$ cat src/rtl/palindrome_pkg.sv
// Shared definitions for the palindrome line framer: newline code, framer states,
// default buffer depth and the character classification helpers.
package palindrome_pkg;

  localparam logic [7:0] NEWLINE       = 8'h0A;
  localparam int         DEPTH_DEFAULT = 64;

  typedef enum logic [1:0] {
    FILL = 2'd0,
    SEND = 2'd1,
    TERM = 2'd2,
    WAIT = 2'd3
  } framer_state_e;

  function automatic logic is_alnum(input logic [7:0] c);
    return ((c >= 8'h61) && (c <= 8'h7A)) ||
           ((c >= 8'h41) && (c <= 8'h5A)) ||
           ((c >= 8'h30) && (c <= 8'h39));
  endfunction

  function automatic logic [7:0] fold_lower(input logic [7:0] c);
    return ((c >= 8'h41) && (c <= 8'h5A)) ? c + 8'h20 : c;
  endfunction

endpackage

$ cat src/rtl/palindrome_line_buf.sv
// Line store for the framer: DEPTH x 8 bits, one synchronous write port and an
// asynchronous read port. Contents are never reset.
module palindrome_line_buf
  import palindrome_pkg::*;
#(
  parameter int DEPTH = DEPTH_DEFAULT,
  parameter int AW    = $clog2(DEPTH)
) (
  input  logic          clock,
  input  logic          wr_en,
  input  logic [AW-1:0] wr_addr,
  input  logic [7:0]    wr_data,
  input  logic [AW-1:0] rd_addr,
  output logic [7:0]    rd_data
);

  logic [7:0] mem [DEPTH];

  always_ff @(posedge clock) begin
    if (wr_en) begin
      mem[wr_addr] <= wr_data;
    end
  end

  assign rd_data = mem[rd_addr];

endmodule

$ cat src/rtl/palindrome_line_framer.sv
// Collects one filtered, lower-cased line of ASCII input and replays it as a
// character burst to a palindrome checker, then waits for the checker's verdict.
module palindrome_line_framer
  import palindrome_pkg::*;
#(
  parameter int DEPTH = DEPTH_DEFAULT,
  parameter int CNT_W = 16
) (
  input  logic             clock,
  input  logic             reset,
  input  logic [7:0]       rawIn,
  input  logic             rawVld,
  output logic             rawReady,
  output logic [7:0]       charOut,
  output logic             charVld,
  input  logic             charReady,
  input  logic             resultVld,
  output logic             lineOvfl,
  output logic [CNT_W-1:0] lineCnt
);

  localparam int AW = $clog2(DEPTH);
  localparam int PW = $clog2(DEPTH) + 1;

  framer_state_e state, state_nxt;
  logic [PW-1:0] wr_ptr, rd_ptr;
  logic [7:0]    rd_data;
  logic          accept, keep, buf_full, wr_en, last_char;

  assign accept    = rawVld && (state == FILL);
  assign keep      = accept && is_alnum(rawIn);
  assign buf_full  = (wr_ptr == PW'(DEPTH));
  assign wr_en     = keep && !buf_full;
  assign last_char = (rd_ptr == wr_ptr - PW'(1));

  palindrome_line_buf #(
    .DEPTH (DEPTH),
    .AW    (AW)
  ) u_buf (
    .clock   (clock),
    .wr_en   (wr_en),
    .wr_addr (wr_ptr[AW-1:0]),
    .wr_data (fold_lower(rawIn)),
    .rd_addr (rd_ptr[AW-1:0]),
    .rd_data (rd_data)
  );

  always_comb begin
    state_nxt = state;
    case (state)
      FILL:    if (accept && (rawIn == NEWLINE) && (wr_ptr != '0)) state_nxt = SEND;
      SEND:    if (charReady && last_char) state_nxt = TERM;
      TERM:    state_nxt = WAIT;
      WAIT:    if (resultVld) state_nxt = FILL;
      default: state_nxt = FILL;
    endcase
  end

  always_ff @(posedge clock) begin
    if (reset) begin
      state <= FILL;
    end else begin
      state <= state_nxt;
    end
  end

  // Pointer, overflow and line-count bookkeeping follows the current state.
  always_ff @(posedge clock) begin
    if (reset) begin
      wr_ptr   <= '0;
      rd_ptr   <= '0;
      lineOvfl <= 1'b0;
      lineCnt  <= '0;
    end else begin
      case (state)
        FILL: begin
          if (wr_en) wr_ptr <= wr_ptr + PW'(1);
          if (keep && buf_full) lineOvfl <= 1'b1;
          if (state_nxt == SEND) rd_ptr <= '0;
        end
        SEND: begin
          if (charReady) rd_ptr <= rd_ptr + PW'(1);
        end
        WAIT: begin
          if (resultVld) begin
            lineCnt  <= lineCnt + CNT_W'(1);
            wr_ptr   <= '0;
            lineOvfl <= 1'b0;
          end
        end
        default: ;
      endcase
    end
  end

  assign rawReady = (state == FILL);
  assign charVld  = (state == SEND);
  assign charOut  = charVld ? rd_data : 8'h00;

endmodule
$ cat config.mk
export PLATFORM = ihp-sg13g2
export DESIGN_NAME = palindrome_line_framer
export DESIGN_NICKNAME = d
export VERILOG_FILES = /design/src/rtl/palindrome_pkg.sv /design/src/rtl/palindrome_line_buf.sv /design/src/rtl/palindrome_line_framer.sv
export SDC_FILE = /design/constraint.sdc
export NUM_CORES = 1
export LEC_CHECK = 0
export ABC_CLOCK_PERIOD_IN_PS = 4800
export BUFFER_PORTS_ARGS = -buffer_cell sg13g2_buf_2
export CORE_MARGIN = 25
export CORE_UTILIZATION = 53
export DETAILED_ROUTE_END_ITERATION = 10
export HOLD_SLACK_MARGIN = 0.15
export PLACE_DENSITY = 0.7
export REMOVE_ABC_BUFFERS = 1
export SLEW_MARGIN = 15
export SYNTH_ARGS = -nofsm -noshare
export SYNTH_HDL_FRONTEND = slang
export SYNTH_SLANG_ARGS = --single-unit
$ cat constraint.sdc
create_clock -name clock -period 4.8 [get_ports clock]
set_clock_uncertainty 0.2 [all_clocks]
set_input_delay 0.48 -clock clock [delete_from_list [all_inputs] [get_ports clock]]
set_output_delay 0.48 -clock clock [all_outputs]
set_load 0.05 [all_outputs]
==> summary.txt, run 1 <==
Status - finished with violations
Failing checks - max-fanout violations
CTS Sinks - 551
Synth-to-layout area growth - 33.32%
Fin. Hold Viols - 0
Setup Buffers After CTS - 0
FMAX - 0.2929 GHz
Critical Path RT - 4120 ps
Vias after detailed routing - 17480
Yosys warns - 1
Num CTS Buffers - 86
Share of cells above drive strength 1 - 4.858%
Final nets - 2988
Post-route cell area - 62560 um^2
Antenna fix cells - 0
Core Util, Final - 71.52%
Final WL - 95950 um
Worst skew pair latency - 330 ps
# port buffers - 39
Least-Margin Pin Slew - 749.6 ps
Crit path launch type - flop
Synth area leader - dfrbpq_1
Tap Cells - 0
Tcrit/Tclk final - 71.13%
DP Wirelength - 64530 um
Worst hold slack - 130.7 ps
Row count - 78
Most instantiated library cell after synthesis - dfrbpq_1
Pleak - 2112 nW
Main synth FF type - dfrbpq_1
Cell Area, Synth - 46920 um^2
DRC - 0
R2R Setup Slk - 2320 ps
Max-cap violations - 0
Synth cell types - 35
# IOs - 40
Unrepaired setup endpoints after global routing - no
Worst Setup Slack, final - 1386 ps
Slew Limit Fails - 0
Pins over their fanout limit - 1
Avg Cell Area, Syn - 25.25 um^2
Critical path class - flop to output pin
Core area - 87460 um^2
Routability cong. - 0.5231
Crit end category - output pin
Max FO, Critical Path - 8
Initial antenna violation count - 0
Worst Setup EP - charOut[0]
Die Wd - 347.5 um
Largest net degree at the start of global routing - 17
Slew HR - 70.10%
Die footprint - 120800 um^2
Grt ovf - 0
First-pass GRT wire length - 146300 um
Post-DR vias/cell - 5.856
Yosys top cell area share - 57.53%
Worst VDD drop - 4.366 mV
Hold Path Origin - u_buf.mem[58][2]
Placed inst area - 50020 um^2
DR WL/cell - 32.14 um
Final TNS setup - 0 ps
Top post-synthesis cells by count - 551 x dfrbpq_1, 400 x mux2_1, 132 x mux4_1, 96 x nand2b_1, 89 x nand3_1
Crit path DAT - 2730 ps
Die Y-Extent - 347.5 um
Worst R2R End - u_buf.mem[26][4]
Post-cts sizing count - 0
Place WS - 1711 ps
Cell Pwr Density - 173.8 nW/um^2
Post-CTS Hold Buffers - 498
Initial cell density of the core - 53.65%
Cells after Synth - 1858
Reg2reg path depth - 8
Number of DRC markers in iteration 0 - 733
# setup viols final - 0
Seq cells post-synth - 551
Hold crit path type - flop to flop
Pre-antenna DRT Iters - 5
Antenna violation net count after detailed routing - 0
Root Buffer - buf_16
Worst-path clk slew - 30 ps
Post-synthesis sequential area ratio - 57.53%
TritonCTS clock tree - done
GRT Overall Usage - 10.38%
Max clock buf depth - 3
Number of global-route vias before repair - 19200
H-Tree Depth - 4
Synth top area cells - dfrbpq_1 58%, mux2_1 15%, mux4_1 11%
Period minus WS final - 3414 ps
Crit Reg-Reg Startpoint - state[1]
## metrics by stage
step                total power, W  cells
floorplan                 0.006430   2190
CTS                        0.01087   2985
finish                     0.01087   2985
global route               0.01109   2985
detailed placement        0.006517   2389
global placement          0.006514   2389
## where the power goes
group          internal, W  total [W]  switching [W]
logic            0.0000962   0.000243       0.000147
clock network      0.00293    0.00436        0.00142
registers          0.00626    0.00628      0.0000103
## worst min-delay path by stage
stage	to	slack, ps	depth (start not counted)
2_1_floorplan	u_buf.mem[12][7]	50	1
3_3_place_gp	u_buf.mem[34][7]	60	1
3_5_place_dp	u_buf.mem[34][7]	60	1
4_1_cts	u_buf.mem[50][3]	140	1
5_1_grt	u_buf.mem[22][1]	150	1
6_report	u_buf.mem[58][2]	130	1
## layout make-up
type | instances | area (um^2)
fillers | 3491 | 24910
clock buffers | 97 | 4400
multi-input cells | 1075 | 17440
flip-flops and latches | 551 | 26990
repair buffers | 697 | 9651
clock inverters | 1 | 5.443
inverters | 13 | 70.76
tie cells | 551 | 3999
## layout by cell type, fill, tap and decap left out, types with 3 or more instances in the layout
cell type / synthesis / layout
mux2_1: 400 / 400
a21o_1: 3 / 3
or2_1: 3 / 3
buf_2: 53 / 41
a21oi_1: 27 / 27
nor2b_1: 12 / 12
mux4_1: 132 / 132
and2_1: 82 / 82
a221oi_1: 8 / 8
or3_1: 3 / 3
nand3_1: 89 / 89
buf_1: 87 / 158
inv_1: 13 / 14
xor2_1: 14 / 14
buf_16: 4 / 97
xnor2_1: 8 / 8
a22oi_1: 18 / 18
nand2_1: 34 / 34
dfrbpq_1: 551 / 551
nor2_1: 50 / 50
tiehi: 1 / 551
nand4_1: 21 / 21
o21ai_1: 40 / 40
dlygate4sd3_1: 0 / 498
nand2b_1: 96 / 96
nand3b_1: 6 / 6
and3_1: 6 / 6
nor3_1: 9 / 9
and4_1: 6 / 6
## kinds of logic (layout without fill, tap and decap cells)
group / count (synthesis) / count (layout) / share of synthesized area, %
flip-flops: 551 / 551 / 57.53
multiplexers: 532 / 532 / 26.19
AND/OR/NAND/NOR: 425 / 425 / 8.252
buffers and inverters: 231 / 808 / 5.294
AO/OA/AOI/OAI: 96 / 96 / 2.040
XOR/XNOR: 22 / 22 / 0.6806
other: 1 / 551 / 0.01547
## worst max-delay path, stage by stage, from the launching register on
cell and delay [ps]:
dfrbpq_1 420, buf_2 250, buf_1 240, buf_1 350, mux4_1 310, and2_1 100, a21oi_1 150, a22oi_1 110
nand2_1 120, o21ai_1 160, buf_2 180
## flip-flops by register name, indices dropped and copies added, names as in the netlist, named ones only
signal / cells
rd_ptr: 7
state: 2
wr_ptr: 7
lineOvfl: 1
lineCnt: 16
u_buf.mem: 512
## metal layers
metal   wire length, um  share of wire [%]  global-route usage [%]
Metal5               43              0.045                       0
Metal4             2750                2.9                  0.4178
Metal3            44670                 47                   17.48
Metal2            48480                 51                   24.31
No activity file was read; power rests on OpenSTA's default activity.
==> run 2: changes to the inputs <==
--- a/config.mk
+++ b/config.mk
@@ -5,7 +5,7 @@
 export SDC_FILE = /design/constraint.sdc
 export NUM_CORES = 1
 export LEC_CHECK = 0
-export ABC_CLOCK_PERIOD_IN_PS = 4800
+export ABC_CLOCK_PERIOD_IN_PS = 3300
 export BUFFER_PORTS_ARGS = -buffer_cell sg13g2_buf_2
 export CORE_MARGIN = 25
 export CORE_UTILIZATION = 53
==> constraint.sdc (replaced) <==
create_clock -name clock -period 3.3 [get_ports clock]
set_clock_uncertainty 0.2 [all_clocks]
set_input_delay 0.33 -clock clock [delete_from_list [all_inputs] [get_ports clock]]
set_output_delay 0.33 -clock clock [all_outputs]
set_load 0.05 [all_outputs]
==> summary.txt, run 2 (synthesized netlist as in run 1, its figures left out) <==
Die Y-Extent - 347.5 um (unchanged)
Post-DR vias/cell - 5.951 (+1.6%)
Worst-path clk slew - 30 ps (about the same)
Antenna violation net count after detailed routing - 0 (unchanged)
Hold Path Origin - u_buf.mem[24][6]
Failing checks - max-fanout violations
Final WL - 99810 um (+4.0%)
Max FO, Critical Path - 8 (unchanged)
FMAX - 0.3255 GHz
Post-layout power - 0.01584 W (+46%)
Num CTS Buffers - 86 (unchanged)
Fin. Hold Viols - 0 (unchanged)
Max-cap violations - 0 (unchanged)
Grt ovf - 0 (unchanged)
CP cell instances - buf_2 > buf_2 > buf_1 > mux4_1 > a21oi_1 > a22oi_1 > nand2_1 > o21ai_1 > buf_2
Crit path DAT - 2540 ps (-190 ps)
Switching power - 0.002319 W (+47%)
Flip-flop and latch area - 26990 um^2 (unchanged)
WL Metal3 - 45540 um (+1.9%)
DRC - 0 (unchanged)
Tcrit/Tclk final - 93.11%
Top cell by count, worst path - buf_2
Post-cts sizing count - 0 (unchanged)
Crit Reg-Reg Startpoint - wr_ptr[4]
Final non-filler cell total - 3028 (+1.4%)
Fillers - 3424 (-1.9%)
Hold crit path type - flop to flop
Commonest cells after routing, fill and taps aside - 551 x dfrbpq_1, 551 x tiehi, 506 x dlygate4sd3_1, 400 x mux2_1, 170 x buf_1
Pre-antenna DRT Iters - 4 (-1)
Switching fraction of total power - 14.64% (+0.12 points)
Crit path launch type - flop
Synth-to-layout area growth - 34.33%
Core area - 87460 um^2 (unchanged)
Slew HR - 71.49% (+1.4 points)
GRT Overall Usage - 10.73% (+0.35 points)
Largest registers - u_buf.mem (512), lineCnt (16)
Top reg by flops - u_buf.mem
Vias after detailed routing - 18020 (+3.1%)
Least-Margin Pin Slew - 714.8 ps (-34.88 ps)
Inst Count DP - 2420 (+1.3%)
Initial cell density of the core - 53.65% (unchanged)
Initial antenna violation count - 0 (unchanged)
Crit end category - output pin
Clock share of power - 40.1% (about the same)
Critical Path RT - 2770 ps (-1350 ps)
Sequential fraction of design power - 57.6% (about the same)
Die Wd - 347.5 um (unchanged)
Crit-path slowest cell - dfrbpq_1
Routability cong. - 0.5130 (-1.9%)
CTS Sinks - 551 (unchanged)
Unrepaired setup endpoints after global routing - no
Row count - 78 (unchanged)
Max reg flops - 512 (unchanged)
Antenna fix cells - 0 (unchanged)
Pins over their fanout limit - 1 (unchanged)
Number of DRC markers in iteration 0 - 995 (+36%)
Combinational share of power - 2.3% (about the same)
TritonCTS clock tree - done
Tap Cells - 0 (unchanged)
Worst skew pair latency - 330 ps (about the same)
Multi-input combinational cell area - 17440 um^2 (unchanged)
Pleak - 2096 nW (-0.75%)
Worst VDD drop - 6.173 mV (+41%)
R2R Setup Slk - 810 ps (-1510 ps)
Wire length on Metal4 - 2952 um (+7.3%)
Internal power - 0.01352 W (+45%)
Final nets - 3031 (+1.4%)
Period minus WS final - 3072 ps
Status - finished with violations
# IOs - 40 (unchanged)
# port buffers - 39 (unchanged)
Reg2reg path depth - 5 (-3)
H-Tree Depth - 4 (unchanged)
Worst R2R End - u_buf.mem[20][1]
Root Buffer - buf_16
Max clock buf depth - 3 (unchanged)
Hold depth - 1 (unchanged)
Die footprint - 120800 um^2 (unchanged)
Number of global-route vias before repair - 19600 (+2.1%)
DP Wirelength - 65940 um (+2.2%)
Largest net degree at the start of global routing - 17 (unchanged)
Worst Hold End - u_buf.mem[24][6]
DR WL/cell - 32.96 um (+2.5%)
Cell Pwr Density - 251.3 nW/um^2 (+45%)
Share of cells above drive strength 1 - 5.548% (+0.69 points)
Metal2 wire length - 51190 um (+5.6%)
Worst path max stage delay - 390 ps (-30 ps)
Critical path class - flop to output pin
First-pass GRT wire length - 150800 um (+3.1%)
Slew Limit Fails - 0 (unchanged)
# setup viols final - 0 (unchanged)
run 2: cell count changes in the layout (fill, tap and decap cells not counted), sizes merged:
cell / delta
buf: +35
dlygate4sd3: +8
run 2: through the flow:
| stage | TNS (ps) | area (um^2) | setup WS (ps) | hold WS [ps] | utilization [%] |
|---|---|---|---|---|---|
| after floorplan | -12870 | 48500 | -1742 | 54.06 | - |
| after global placement | 0 | 50320 | 481.3 | 63.19 | 57.54 |
| after detailed placement | 0 | 50320 | 440.1 | 66.16 | 57.54 |
| after CTS | 0 | 62960 | 162.7 | 141.7 | 71.98 |
| after global routing | 0 | 63030 | 47.30 | 150.6 | 72.06 |
| final | 0 | 63030 | 227.5 | 140.1 | 72.06 |
run 2: cell type report:
| cell class | count | area share (%) |
|---|---|---|
| clock buffer | 97 | 6.981 |
| clock inverter | 1 | 0.008636 |
| inverter | 13 | 0.1123 |
| multi-input combinational | 1075 | 27.66 |
| sequential | 551 | 42.83 |
| tie | 551 | 6.345 |
| timing repair buffer | 740 | 16.06 |
run 2: worst max-delay path by stage:
stage,to,cells past startpoint,slack (ps)
3_3_place_gp,u_buf.mem[16][6],10,480
3_5_place_dp,u_buf.mem[16][4],10,440
2_1_floorplan,charOut[6],6,-1740
5_1_grt,charOut[1],10,50
4_1_cts,charOut[0],9,160
6_report,charOut[0],9,230
run 2: timing repair:
item                       CTS  global route
hold buffers               504             2
setup buffers                0             4
hold endpoints to repair   534             2
setup endpoints to repair    0             1
run 2: worst max-delay path, delay by kind of cell, from the launching register on:
family,cells,cell delay (ps)
muxes,1,300
buffers and inverters,4,920
DFF,1,390
and+or+nand+nor,1,120
AOI/OAI and AO/OA,3,480
run 2: layer usage:
| layer | part of all wire, % | up-vias | track usage (%) |
|---|---|---|---|
| Metal5 | 0.12 | - | 0.03370 |
| Metal4 | 3.0 | 6 | 0.3203 |
| Metal3 | 46 | 389 | 17.76 |
| Metal2 | 51 | 8620 | 25.57 |
| Metal1 | - | 9004 | - |
run 2: power groups by stage:
| stage | combinational (W) | clock (W) | sequential [W] |
|---|---|---|---|
| detailed placement | 0.000280 | 0 | 0.00920 |
| global placement | 0.000275 | 0 | 0.00920 |
| CTS | 0.000343 | 0.00635 | 0.00912 |
| finish | 0.000364 | 0.00635 | 0.00913 |
| global route | 0.000396 | 0.00661 | 0.00912 |
| floorplan | 0.000158 | 0 | 0.00920 |
==> run 3: changes to the inputs <==
--- a/config.mk
+++ b/config.mk
@@ -8,10 +8,10 @@
 export ABC_CLOCK_PERIOD_IN_PS = 3300
 export BUFFER_PORTS_ARGS = -buffer_cell sg13g2_buf_2
 export CORE_MARGIN = 25
-export CORE_UTILIZATION = 53
+export CORE_UTILIZATION = 55
 export DETAILED_ROUTE_END_ITERATION = 10
 export HOLD_SLACK_MARGIN = 0.15
-export PLACE_DENSITY = 0.7
+export PLACE_DENSITY = 0.72
 export REMOVE_ABC_BUFFERS = 1
 export SLEW_MARGIN = 15
 export SYNTH_ARGS = -nofsm -noshare
==> summary.txt, run 3 (synthesized netlist as in run 1, its figures left out) <==
Largest net degree at the start of global routing - 17 (unchanged)
Crit end category - flop
Worst path max stage delay - 460 ps (+70 ps)
Worst-path clk slew - 20 ps (about the same)
Final nets - 3054 (+0.76%)
Tcrit/Tclk final - 91.79% (-1.3 points)
DR WL/cell - 32.79 um (-0.51%)
Root Buffer - buf_16
Hold Path Origin - lineCnt[5]
Combinational share of power - 2.3% (about the same)
CP cell instances - dlygate4sd3_1 > buf_2 > buf_1 > nor2b_1 > and3_1 > a221oi_1 > buf_1 > and3_2 > buf_1 > nand3_1 > mux2_1 > dlygate4sd3_1
Pleak - 1870 nW (-11%)
H-Tree Depth - 4 (unchanged)
Place WS - 614.3 ps (+174.2 ps)
Worst R2R End - u_buf.mem[37][6]
Slew Limit Fails - 0 (unchanged)
DRC - 0 (unchanged)
# IOs - 40 (unchanged)
Share of cells above drive strength 1 - 5.211% (-0.34 points)
Cell Pwr Density - 250.6 nW/um^2 (-0.28%)
Fillers - 3034 (-11%)
Initial cell density of the core - 56.06% (+2.4 points)
Fin. Hold Viols - 0 (unchanged)
R2R Setup Slk - 770 ps (-40 ps)
Commonest cells after routing, fill and taps aside - 551 x dfrbpq_1, 551 x tiehi, 509 x dlygate4sd3_1, 400 x mux2_1, 199 x buf_1
Worst Setup Slack, final - 270.8 ps (+43.25 ps)
Pre-antenna DRT Iters - 4 (unchanged)
Failing checks - max-fanout violations
Final WL - 100100 um (+0.25%)
Post-DR vias/cell - 5.922 (-0.48%)
CTS Sinks - 551 (unchanged)
Antenna violation net count after detailed routing - 0 (unchanged)
Tap Cells - 0 (unchanged)
Critical Path RT - 3300 ps (+530 ps)
CP Buf/Inv Count - 6 (+2)
Sequential fraction of design power - 57.6% (about the same)
Row count - 76 (-2.6%)
TritonCTS clock tree - done
Top cell by count, worst path - buf_1
Grt ovf - 0 (unchanged)
Routability cong. - 0.5003 (-2.5%)
Core Util, Final - 75.48% (+3.4 points)
Worst Hold End - lineCnt[5]
Crit path launch type - primary input
# setup viols final - 0 (unchanged)
DP Wirelength - 65150 um (-1.2%)
Clock share of power - 40.1% (about the same)
Unrepaired setup endpoints after global routing - no
Max reg flops - 512 (unchanged)
GRT Overall Usage - 11.16% (+0.43 points)
Antenna fix cells - 0 (unchanged)
Number of global-route vias before repair - 19620 (+0.071%)
Multi-input combinational cell area - 17440 um^2 (unchanged)
Max-cap violations - 0 (unchanged)
Pins over their fanout limit - 1 (unchanged)
Vias after detailed routing - 18070 (+0.27%)
Hold depth - 2 (+1)
Internal power - 0.01352 W (about the same)
Hold crit path type - flop to flop
Core area - 83700 um^2 (-4.3%)
Crit Reg-Reg Startpoint - state[0]
Max clock buf depth - 3 (unchanged)
# port buffers - 39 (unchanged)
Die Y-Extent - 342.1 um (-1.6%)
Worst skew pair latency - 320 ps (about the same)
Num CTS Buffers - 86 (unchanged)
Slew HR - 71.75% (+0.26 points)
Crit path DAT - 3030 ps (+490 ps)
Worst hold slack - 143.2 ps (+3.135 ps)
Die Wd - 342.1 um (-1.6%)
Setup Buffers After CTS - 0 (unchanged)
First-pass GRT wire length - 151800 um (+0.64%)
Crit-path slowest cell - nand3_1
Top reg by flops - u_buf.mem
Largest registers - u_buf.mem (512), lineCnt (16)
Flip-flop and latch area - 26990 um^2 (unchanged)
Reg2reg path depth - 8 (+3)
Switching power - 0.002314 W (-0.24%)
Die footprint - 117000 um^2 (-3.1%)
Period minus WS final - 3029 ps (-43.25 ps)
Status - finished with violations
Switching fraction of total power - 14.61% (-0.031 points)
Initial antenna violation count - 0 (unchanged)
Number of DRC markers in iteration 0 - 1003 (+0.80%)
Top delay family on crit path - buffers and inverters
Critical path class - primary input to flop
Worst VDD drop - 8.534 mV (+38%)
Least-Margin Pin Slew - 708.3 ps (-6.419 ps)
Post-layout power - 0.01583 W (about the same)
Synth-to-layout area growth - 34.65%
Max FO, Critical Path - 8 (unchanged)
FMAX - 0.3301 GHz (+1.4%)
[run 3: worst reg2reg max path, stage delays in order (launching register included)]
cell           delay (ps)
dfrbpq_1              220
nor2_2                100
nand3b_1              260
nor2_2                140
and3_2                210
buf_1                 210
nand3_1               460
mux2_1                230
dlygate4sd3_1         370
[run 3: how the worst max path moves through the flow]
stage                  start               end  slack [ps]  depth (start not counted)
global route            flop        charOut[0]         120                          9
CTS                 rawIn[3]  u_buf.mem[37][6]         320                         12
global placement    rawIn[2]  u_buf.mem[53][2]         720                         11
finish              rawIn[3]  u_buf.mem[37][6]         270                         12
detailed placement  rawIn[2]  u_buf.mem[37][3]         610                          9
floorplan               flop        charOut[6]       -1740                          6
[run 3: cell type report]
type | count | area share, %
Clock buffer | 97 | 6.964
Clock inverter | 1 | 0.008615
Inverter | 13 | 0.1120
Multi-Input combinational cell | 1075 | 27.60
Sequential cell | 551 | 42.72
Tie cell | 551 | 6.330
Timing Repair Buffer | 763 | 16.26
[run 3: through the flow]
step	std cells	TNS (ps)	instance area, um^2
6_report	3051	0	63180
5_1_grt	3051	0	63180
4_1_cts	3051	0	63180
3_5_place_dp	2444	0	50460
3_3_place_gp	2444	0	50460
2_1_floorplan	2190	-12870	48500
[run 3: power by group through the flow]
stage / Clock (W) / Sequential (W) / Combinational (W)
3_3_place_gp: 0 / 0.00920 / 0.000273
6_report: 0.00634 / 0.00913 / 0.000362
4_1_cts: 0.00633 / 0.00912 / 0.000338
5_1_grt: 0.00657 / 0.00913 / 0.000394
2_1_floorplan: 0 / 0.00920 / 0.000158
3_5_place_dp: 0 / 0.00920 / 0.000275
[run 3: routing by layer]
layer   vias to the layer above  routed length, um  track usage, %  part of all wire [%]
Metal1                     9045                  -               -                     -
Metal2                     8609              51570           26.87                    52
Metal3                      404              45190           18.23                    45
Metal4                       10               3238          0.3869                   3.2
Metal5                        -                 51               0                 0.051
[run 3: timing repair]
action	CTS	global route
gates resized for setup	0	0
hold buffers	509	0
hold endpoints to repair	529	0
